`src/rtl/test.sv`:
```
// test -- multi-device packet switch with per-device input FIFOs.
//
// Every attached device owns a DEPTH-entry FIFO. A round-robin arbiter pops
// at most one FIFO head per cycle and routes the word by its destination ID
// (top 8 bits). The word goes to one device, to every device except the
// source (ID 8'hFF), or nowhere (ID outside 0..DEVICES-1).
//
// Parameters:
//   WIDTH   packet width in bits (>= 9), [WIDTH-1:WIDTH-8] = destination ID
//   DEPTH   entries per device FIFO (power of 2, >= 2)
//   DEVICES number of attached devices (2..16)
//
// Ports:
//   clk        sole clock, rising edge
//   rst_n      asynchronous active-low reset
//   push       per-device write strobe
//   d_in       per-device packet, slice i = [i*WIDTH +: WIDTH]
//   full       per-device FIFO full flag (registered)
//   d_out      per-device delivered packet, holds value while not valid
//   d_out_vld  per-device delivery strobe, one cycle per packet
//   drop_cnt   (only with TEST_DROP_CNT_EN) saturating count of rejected
//              pushes plus dropped packets
//
// Optional feature macro: TEST_DROP_CNT_EN

module test #(
  parameter int WIDTH   = 16,
  parameter int DEPTH   = 8,
  parameter int DEVICES = 4
) (
  input  logic                     clk,
  input  logic                     rst_n,
  input  logic [DEVICES-1:0]       push,
  input  logic [DEVICES*WIDTH-1:0] d_in,
  output logic [DEVICES-1:0]       full,
  output logic [DEVICES*WIDTH-1:0] d_out,
  output logic [DEVICES-1:0]       d_out_vld
`ifdef TEST_DROP_CNT_EN
  ,
  output logic [15:0]              drop_cnt
`endif
);

  localparam int AW = $clog2(DEPTH);
  localparam int IW = (DEVICES > 1) ? $clog2(DEVICES) : 1;
  localparam logic [AW:0]   DEPTH_C = (AW+1)'(DEPTH);
  localparam logic [IW:0]   DEV_C   = (IW+1)'(DEVICES);
  localparam logic [IW-1:0] LAST_C  = IW'(DEVICES - 1);
  localparam logic [7:0]    BCAST   = 8'hFF;

  logic [WIDTH-1:0]   mem   [DEVICES][DEPTH];
  logic [AW-1:0]      wptr  [DEVICES];
  logic [AW-1:0]      rptr  [DEVICES];
  logic [AW:0]        count [DEVICES];
  logic [AW:0]        count_nxt [DEVICES];

  logic [DEVICES-1:0] wr_en;
  logic [DEVICES-1:0] rd_en;
  logic [DEVICES-1:0] nonempty;

  logic [IW-1:0]      rr_ptr;
  logic [IW-1:0]      gnt_idx;
  logic               gnt_vld;
  logic [IW:0]        cand;

  logic [WIDTH-1:0]   head;
  logic [7:0]         dest;
  logic               is_bcast;

  // A push is accepted only while the FIFO is not full; the full flag is the
  // registered image of count==DEPTH, so it is exact for the current cycle.
  // Pops come only from the arbiter grant.
  always_comb begin
    wr_en    = '0;
    rd_en    = '0;
    nonempty = '0;
    for (int i = 0; i < DEVICES; i++) begin
      nonempty[i] = (count[i] != '0);
      wr_en[i]    = push[i] & ~full[i];
      rd_en[i]    = gnt_vld && (gnt_idx == IW'(i));
    end
  end

  // Round-robin search: walk the devices starting at rr_ptr (one past the
  // last winner) and take the first non-empty FIFO. The candidate index is
  // kept one bit wider so the wrap-around subtraction works for any DEVICES.
  always_comb begin
    gnt_vld = 1'b0;
    gnt_idx = '0;
    cand    = '0;
    for (int k = 0; k < DEVICES; k++) begin
      cand = {1'b0, rr_ptr} + (IW+1)'(k);
      if (cand >= DEV_C) begin
        cand = cand - DEV_C;
      end
      if (!gnt_vld && nonempty[cand[IW-1:0]]) begin
        gnt_vld = 1'b1;
        gnt_idx = cand[IW-1:0];
      end
    end
  end

  // Head word of the granted FIFO and its routing class.
  always_comb begin
    head     = mem[gnt_idx][rptr[gnt_idx]];
    dest     = head[WIDTH-1 -: 8];
    is_bcast = gnt_vld && (dest == BCAST);
  end

  // Next occupancy per FIFO; push and pop in the same cycle cancel out.
  always_comb begin
    for (int i = 0; i < DEVICES; i++) begin
      count_nxt[i] = count[i] + (AW+1)'(wr_en[i]) - (AW+1)'(rd_en[i]);
    end
  end

  // FIFO storage carries no reset: stale words are unreachable once the
  // pointers and counts are cleared.
  always_ff @(posedge clk) begin
    for (int i = 0; i < DEVICES; i++) begin
      if (wr_en[i]) begin
        mem[i][wptr[i]] <= d_in[i*WIDTH +: WIDTH];
      end
    end
  end

  // FIFO pointers, counts and the registered full flag. Pointers are AW bits
  // wide, so they wrap modulo DEPTH for free.
  always_ff @(posedge clk or negedge rst_n) begin
    if (!rst_n) begin
      for (int i = 0; i < DEVICES; i++) begin
        wptr[i]  <= '0;
        rptr[i]  <= '0;
        count[i] <= '0;
      end
      full <= '0;
    end else begin
      for (int i = 0; i < DEVICES; i++) begin
        if (wr_en[i]) begin
          wptr[i] <= wptr[i] + 1'b1;
        end
        if (rd_en[i]) begin
          rptr[i] <= rptr[i] + 1'b1;
        end
        count[i] <= count_nxt[i];
        full[i]  <= (count_nxt[i] == DEPTH_C);
      end
    end
  end

  // Arbiter pointer: the next search starts just after the last winner.
  always_ff @(posedge clk or negedge rst_n) begin
    if (!rst_n) begin
      rr_ptr <= '0;
    end else if (gnt_vld) begin
      rr_ptr <= (gnt_idx == LAST_C) ? '0 : gnt_idx + 1'b1;
    end
  end

  // Delivery stage. A broadcast lands on every slice except the source's;
  // a unicast lands on the slice matching its ID. An out-of-range ID matches
  // no slice, so the word is popped and silently dropped. Slices that are
  // not written keep their previous value.
  always_ff @(posedge clk or negedge rst_n) begin
    if (!rst_n) begin
      d_out     <= '0;
      d_out_vld <= '0;
    end else begin
      d_out_vld <= '0;
      if (gnt_vld) begin
        for (int j = 0; j < DEVICES; j++) begin
          if ((is_bcast && (gnt_idx != IW'(j))) ||
              (!is_bcast && (dest == 8'(j)))) begin
            d_out[j*WIDTH +: WIDTH] <= head;
            d_out_vld[j]            <= 1'b1;
          end
        end
      end
    end
  end

`ifdef TEST_DROP_CNT_EN
  logic [4:0]  rej_cnt;
  logic        is_drop;
  logic [16:0] drop_sum;

  // Rejected pushes and a dropped packet may land in the same cycle; all of
  // them are added together and the sum saturates at 16'hFFFF.
  always_comb begin
    rej_cnt = '0;
    for (int i = 0; i < DEVICES; i++) begin
      rej_cnt = rej_cnt + 5'(push[i] & full[i]);
    end
    is_drop  = gnt_vld && !is_bcast && (dest >= 8'(DEVICES));
    drop_sum = 17'(drop_cnt) + 17'(rej_cnt) + 17'(is_drop);
  end

  // Saturating drop counter.
  always_ff @(posedge clk or negedge rst_n) begin
    if (!rst_n) begin
      drop_cnt <= '0;
    end else begin
      drop_cnt <= drop_sum[16] ? 16'hFFFF : drop_sum[15:0];
    end
  end
`endif

endmodule

```
`config.mk`:
```
export PLATFORM = asap7
export DESIGN_NAME = test
export DESIGN_NICKNAME = d
export VERILOG_FILES = /design/src/rtl/test.sv
export SDC_FILE = /design/constraint.sdc
export NUM_CORES = 1
export LEC_CHECK = 0
export ABC_AREA = 1
export ABC_CLOCK_PERIOD_IN_PS = 1270
export BUFFER_PORTS_ARGS = -buffer_cell BUFx2_ASAP7_75t_R
export CAP_MARGIN = 30
export CORE_MARGIN = 1
export CORE_UTILIZATION = 59
export CORNER = WC
export DETAILED_ROUTE_END_ITERATION = 10
export PLACE_DENSITY_LB_ADDON = 0.12
export SLEW_MARGIN = 20
export SYNTH_ARGS = -nofsm -noshare
export SYNTH_HDL_FRONTEND = slang
export SYNTH_SLANG_ARGS = --single-unit
```
`constraint.sdc`:
```
# times in ps, capacitances in fF
create_clock -name clk -period 1270 [get_ports clk]
set_input_delay 190.5 -clock clk [delete_from_list [all_inputs] [get_ports clk]]
set_output_delay 190.5 -clock clk [all_outputs]
set_load 1 [all_outputs]
```
==> reports/summary.txt, run 1 <==
Gr ovfl total -> 0
Unrepaired setup endpoints after global routing -> false
Cell Rows -> 101
Crit path buf inv count -> 3
Synth Instances -> 3502
Worst EP arrival -> 1299 ps
Latest clock arrival within the worst-skew pair -> 139 ps
Pin count of the biggest net entering global routing -> 70
Vias in the first global route -> 27900
Worst hold endpoint -> d_out[24]
Hold path depth -> 1
Die area -> 876 sq um
Startpoint Class -> flop
CP max FO -> 59
Largest family of logic cells by synthesized area -> compound AO/OA/AOI/OAI gates
Max Clock Skew -> 16.1 ps
Ys Warns -> 1
Post-synthesis adder-cell area fraction -> 0.182%
Tightest Hold Check Type -> flop to flop
Worst hold start -> d_out[24]
Die height -> 29.6 um
Clock sink count -> 626
Setup violators final -> 0
Worst reg2reg path startpoint -> rr_ptr[0]
RR Endpoint -> d_out[3]
DR vias -> 31400
R2R depth -> 22
Final Hold Viols -> 0
TritonCTS clock tree -> done
H-tree Lvls -> 2
Largest cells by area after synthesis -> DFFHQNx1 33%, NOR2x1 12%, AO21x1 10%
Area grow syn2layout -> 7.22%
Post-synthesis async set-or-reset flop share -> 18.2%
Final setup TNS -> 0 ps
Ant. Diodes -> 0
Register area share after synthesis -> 42.9%
Final Net Count -> 3755
Worst reg-to-reg setup slack -> 70 ps
Antenna viol nets, final -> 0
Total CTS buffers -> 36
CP top delay family -> simple AND/OR/NAND/NOR gates
Clock transition at path regs -> 25 ps
Buffers on Ports -> 141
CTS Root Cell -> BUFx8
Synthesized area -> 449 sq um
Tot GR Track Use -> 15.7%
Clk buf depth -> 3
Crit path max-delay cell type -> BUFx6f
Final wirelength -> 11500 um
RD Place Congestion -> 0.610
Crit Path Category -> flop to flop
Initial Util -> 59.8%
Top cell by count, worst path -> NAND2x1
Post-synthesis xor/xnor area fraction -> 1.46%
Initial DRT Pass Iterations -> 4
IO Pins -> 142
Resized cells post-CTS -> 0
Residual DRC count -> 0
Top FF cell, synth -> DFFHQNx1
CP cell instances -> BUFx2, OAI21x1, AND2x2, NAND2x1, NOR2x1, NAND2x1, NAND2x1, OAI21x1, BUFx6f, OAI21x1, NAND2x1, OAI21x1, OAI21x1, NOR2x1, NOR2x1, NAND2x1, NOR2x2, NAND3x2, AOI21x1, BUFx2, NAND2x1, NAND2x1
Minimum clock period -> 1200 ps
Max Clk Rate -> 0.833 GHz
Avg Cell Area, Syn -> 0.128 sq um
Core Box Area -> 751 sq um
Slew @ Worst Pin -> 261 ps
Post-CTS setup buffer count -> 0
Die Wd -> 29.6 um
Post-DR wirelength/cell -> 2.90 um
Share of cells above drive strength 1 -> 14.1%
Post-synth top area share -> 33.2%
Post-synthesis simple-gate area fraction -> 22.6%
Synthesis-stage register bit count -> 626
Compound-gate portion of the synthesized area -> 25.2%
Top cell type by total area after synthesis -> DFFHQNx1
Final HPWL DP -> 7850 um
Worst path required time -> 1369 ps
Max-slew violations -> 0
Status -> completed
# Max-Cap Violations -> 0
Starting DRT DRC Count -> 547
Yosys cell types -> 42
Fillers -> 3901
Drt via density -> 7.94
Worst setup EP type -> flop
Final period util -> 94.5%
CP max stage delay -> 116 ps
Relative slew margins -> 18.4%
Hold_buf cts -> 0
Global-route wire length before repair -> 16700 um
[synthesized netlist by cell type (14+ instances only)]
cell type and number:
NAND2x1 315, AOI21x1 139, OR3x1 57, NOR2x1 639, BUFx2 181, AO22x1 27, AO21x1 511, BUFx3 14
DFFHQNx1 512, NAND3x1 23, DFFASRHQNx1 114, AND2x2 14, OA22x2 16, INVx1 422, AOI22x1 27, OAI22x1 48
OA21x2 115, AND3x1 32, XOR2x2 34, OAI21x1 183
[cells in the final DEF, fill, tap and decap left out, types with 5 or more instances in the layout]
master and instances:
AND2x2 14, AND3x1 32, AO21x1 511, AO22x1 27, AOI21x1 139, AOI22x1 27, BUFx10 11, BUFx16f 32
BUFx2 185, BUFx24 5, BUFx3 26, BUFx4f 7, BUFx5 5, BUFx6f 15, BUFx8 5, DFFASRHQNx1 114
DFFHQNx1 512, INVx1 420, INVx2 8, NAND2x1 315, NAND2x2 11, NAND3x1 23, NOR2x1 639, NOR2x2 6
NOR3x1 6, OA211x2 6, OA21x2 115, OA22x2 16, OAI21x1 183, OAI22x1 48, OR3x1 57, TIEHIx1 114
XNOR2x2 7, XOR2x2 34
[registers in the layout, indices dropped and copies added, names as in the netlist]
name / cells
wptr: 12
full: 4
mem: 512
d_out_vld: 4
count: 16
d_out: 64
rptr: 12
rr_ptr: 2
[worst reg2reg max path, delay by kind of cell, from the launching register on]
kind / cells / stage delay (ps)
buf+inv: 3 / 282
compound gates: 6 / 302
flops: 1 / 102
simple gates: 13 / 477
[layout make-up]
class,count,area (sq um),share of cell area [%]
Sequential cell,626,193,40.0
Clock buffer,58,15.6,3.24
Timing Repair Buffer,233,19.3,4.01
Tap cell,253,7.38,1.53
Clock inverter,8,1.08,0.224
Multi-Input combinational cell,2243,222,46.1
Inverter,427,18.8,3.90
Tie cell,114,4.99,1.04
[metrics by stage]
step	setup slack (ps)	hold slack, ps	util [%]	area, sq um	instances
floorplan	258	78.2	-	454	3615
global placement	117	81.8	61.6	463	3882
detailed placement	103	82.0	61.7	464	3888
CTS	95.5	81.7	63.9	480	3954
global route	32.9	78.4	64.1	482	3962
finish	69.5	81.0	64.1	482	3962
[worst max-delay path by stage]
stage / slack [ps] / startpoint / cells after the start / to
CTS: 96 / rr_ptr[0] / 22 / d_out[3]
detailed placement: 103 / rr_ptr[0] / 22 / d_out[3]
global placement: 117 / rr_ptr[0] / 22 / d_out[3]
floorplan: 258 / rr_ptr[0] / 25 / d_out[0]
global route: 33 / rr_ptr[0] / 22 / d_out[3]
finish: 70 / rr_ptr[0] / 22 / d_out[3]
[kinds of logic after synthesis]
group,count (synthesis)
AND/OR/NAND/NOR,1116
AO/OA/AOI/OAI,1082
XOR/XNOR,41
flip-flops,626
buffers and inverters,632
other,1
adder cells (fa/ha/maj),4
[routing by layer]
layer,share of wire (%),GRT usage [%],wire [um],up-vias
M7,0,0,0,-
M6,0.061,0,7,0
M5,2.6,2.79,300,6
M4,12,2.47,1360,237
M3,52,34.7,5960,2176
M2,33,35.8,3840,17500
M1,-,-,-,11500
Power of run 1 is left out: the tool's default activity adds up to more than one toggle a clock period on the data nets, which glitch-free logic cannot reach.
==> run 2, diff against run 1 <==
--- a/config.mk
+++ b/config.mk
@@ -13,6 +13,7 @@
 export CORE_UTILIZATION = 59
 export CORNER = WC
 export DETAILED_ROUTE_END_ITERATION = 10
+export GPL_TIMING_DRIVEN = 0
 export PLACE_DENSITY_LB_ADDON = 0.12
 export SLEW_MARGIN = 20
 export SYNTH_ARGS = -nofsm -noshare
==> constraint.sdc (replaced) <==
# times in ps, capacitances in fF
create_clock -name clk -period 1270 [get_ports clk]
set_input_delay 63.5 -clock clk [delete_from_list [all_inputs] [get_ports clk]]
set_output_delay 63.5 -clock clk [all_outputs]
set_load 1 [all_outputs]
==> reports/summary.txt, run 2 (synthesis results as in run 1) <==
Clock sink count -> 626 (unchanged)
Post-CTS setup buffer count -> 0 (unchanged)
Area grow syn2layout -> 10.8%
Final Net Count -> 4004 (+6.6%)
TritonCTS clock tree -> done
R2R depth -> 25 (+14%)
Pin count of the biggest net entering global routing -> 44 (-37%)
Die area -> 876 sq um (unchanged)
Worst path required time -> 1368 ps (about the same)
Worst reg2reg path startpoint -> rr_ptr[0]
Commonest non-fill, non-tap cells in the layout -> 639 x NOR2x1, 512 x DFFHQNx1, 511 x AO21x1
RD Place Congestion -> 0.690 (+13%)
IO Pins -> 142 (unchanged)
Worst setup margin -> 60.4 ps (-9.08 ps)
Final HPWL DP -> 10500 um (+34%)
# Max-Cap Violations -> 0 (unchanged)
Antenna viol nets, final -> 0 (unchanged)
Fin Hold WS -> 2.82 ps (-78.2 ps)
Final Hold Viols -> 0 (unchanged)
Slew @ Worst Pin -> 190 ps (-71.1 ps)
Final wirelength -> 13700 um (+19%)
Unrepaired setup endpoints after global routing -> false
Startpoint Class -> flop
Gr ovfl total -> 0 (unchanged)
Hold_buf cts -> 124 (+124)
Final period util -> 95.2% (+0.72 points)
Buffers on Ports -> 141 (unchanged)
Worst reg-to-reg setup slack -> 60 ps (-9 ps)
Global-route wire length before repair -> 19000 um (+14%)
Relative slew margins -> 40.6% (+22 points)
Total CTS buffers -> 37 (+2.8%)
RR Endpoint -> d_out[22]
Starting DRT DRC Count -> 838 (+53%)
Largest register FFs -> 512 (unchanged)
Tightest Hold Check Type -> input pin to flop
Clk buf depth -> 3 (unchanged)
Residual DRC count -> 0 (unchanged)
Max Clock Skew -> 14.8 ps (-1.27 ps)
Minimum clock period -> 1210 ps (+9.08 ps)
Commonest non-fill, non-tap cell in the layout -> NOR2x1
Worst EP arrival -> 1307 ps (+8 ps)
Die height -> 29.6 um (unchanged)
Crit Path Category -> flop to flop
Final setup TNS -> 0 ps (unchanged)
Core Box Area -> 751 sq um (unchanged)
Setup violators final -> 0 (unchanged)
Die Wd -> 29.6 um (unchanged)
Max-slew violations -> 0 (unchanged)
Drt via density -> 8.10 (+2.1%)
CP max FO -> 10 (-83%)
Resized cells post-CTS -> 0 (unchanged)
Post-DR wirelength/cell -> 3.24 um (+12%)
Status -> completed
Design Area, Final -> 498 sq um (+3.3%)
Tot GR Track Use -> 18.4% (+2.8 points)
DR vias -> 34100 (+8.5%)
Worst hold endpoint -> mem[1][16]
Clock transition at path regs -> 25 ps (about the same)
Initial Util -> 59.8% (unchanged)
DP Area -> 473 sq um (+1.9%)
H-tree Lvls -> 2 (unchanged)
Worst setup EP type -> flop
CTS Root Cell -> BUFx8
Latest clock arrival within the worst-skew pair -> 140 ps (about the same)
Share of cells above drive strength 1 -> 19.4% (+5.3 points)
Max Clk Rate -> 0.827 GHz (-0.75%)
Cell Rows -> 101 (unchanged)
Ant. Diodes -> 0 (unchanged)
Initial DRT Pass Iterations -> 6 (+2)
Vias in the first global route -> 29800 (+7.0%)
Pre-CTS WS -> 89.5 ps (-13.3 ps)
Hold path depth -> 3 (+2)
Worst hold start -> d_in[16]
-- run 2: cell count changes in the layout (fill, tap and decap cells not counted), sizes merged --
cell  delta
INV      +3
BUF    +245
-- run 2: worst max-delay path by stage --
stage,cells after the start,from,end
finish,25,rr_ptr[0],d_out[22]
global route,25,rr_ptr[0],d_out[22]
CTS,25,rr_ptr[0],d_out[22]
detailed placement,25,rr_ptr[0],d_out[22]
global placement,25,rr_ptr[0],d_out[23]
floorplan,25,rr_ptr[0],d_out[0]
-- run 2: worst max-delay path: stages, from the launching register on --
cell and delay [ps]:
DFFASRHQNx1 104, BUFx12f 43, INVx2 44, OAI21x1 49, NAND2x1 41, NOR2x1 33
NOR2x1 31, NAND2x1 33, NAND2x1 32, INVx1 19, AOI21x1 35, BUFx3 59
BUFx2 90, OAI21x1 47, NAND2x1 32, NOR2x1 22, OAI21x1 25, NOR2x1 20
NOR2x1 57, INVx1 46, NOR3x2 46, NAND3x2 53, AOI21x1 85, BUFx6f 62
NAND2x1 20, NAND2x1 20
-- run 2: metrics by stage --
step                      std cells  util (%)
after floorplan                3615         -
after global placement         4009      62.8
after detailed placement       4011      62.9
after CTS                      4201      66.2
after global routing           4210      66.3
final                          4210      66.3
-- run 2: area by class of cell --
class                   count  area [sq um]
tie cells                 114          4.99
well taps                 253          7.38
inverters                 427          18.7
clock inverters            11          1.28
multi-input cells        2243           222
clock buffers              55          13.9
repair buffers            276          21.0
plain buffers             205          15.9
flip-flops and latches    626           193
fillers                  4075           253
-- run 2: metal layers --
| layer | vias up | wire length, um | GRT usage [%] | share of wire, % |
|---|---|---|---|---|
| M7 | - | 3 | 0 | 0.022 |
| M6 | 2 | 10 | 0 | 0.073 |
| M5 | 14 | 650 | 5.62 | 4.8 |
| M4 | 398 | 2070 | 4.58 | 15 |
| M3 | 3096 | 6720 | 38.8 | 49 |
| M2 | 18600 | 4210 | 41.0 | 31 |
| M1 | 12000 | - | - | - |
Power of run 2 is left out for the same reason.
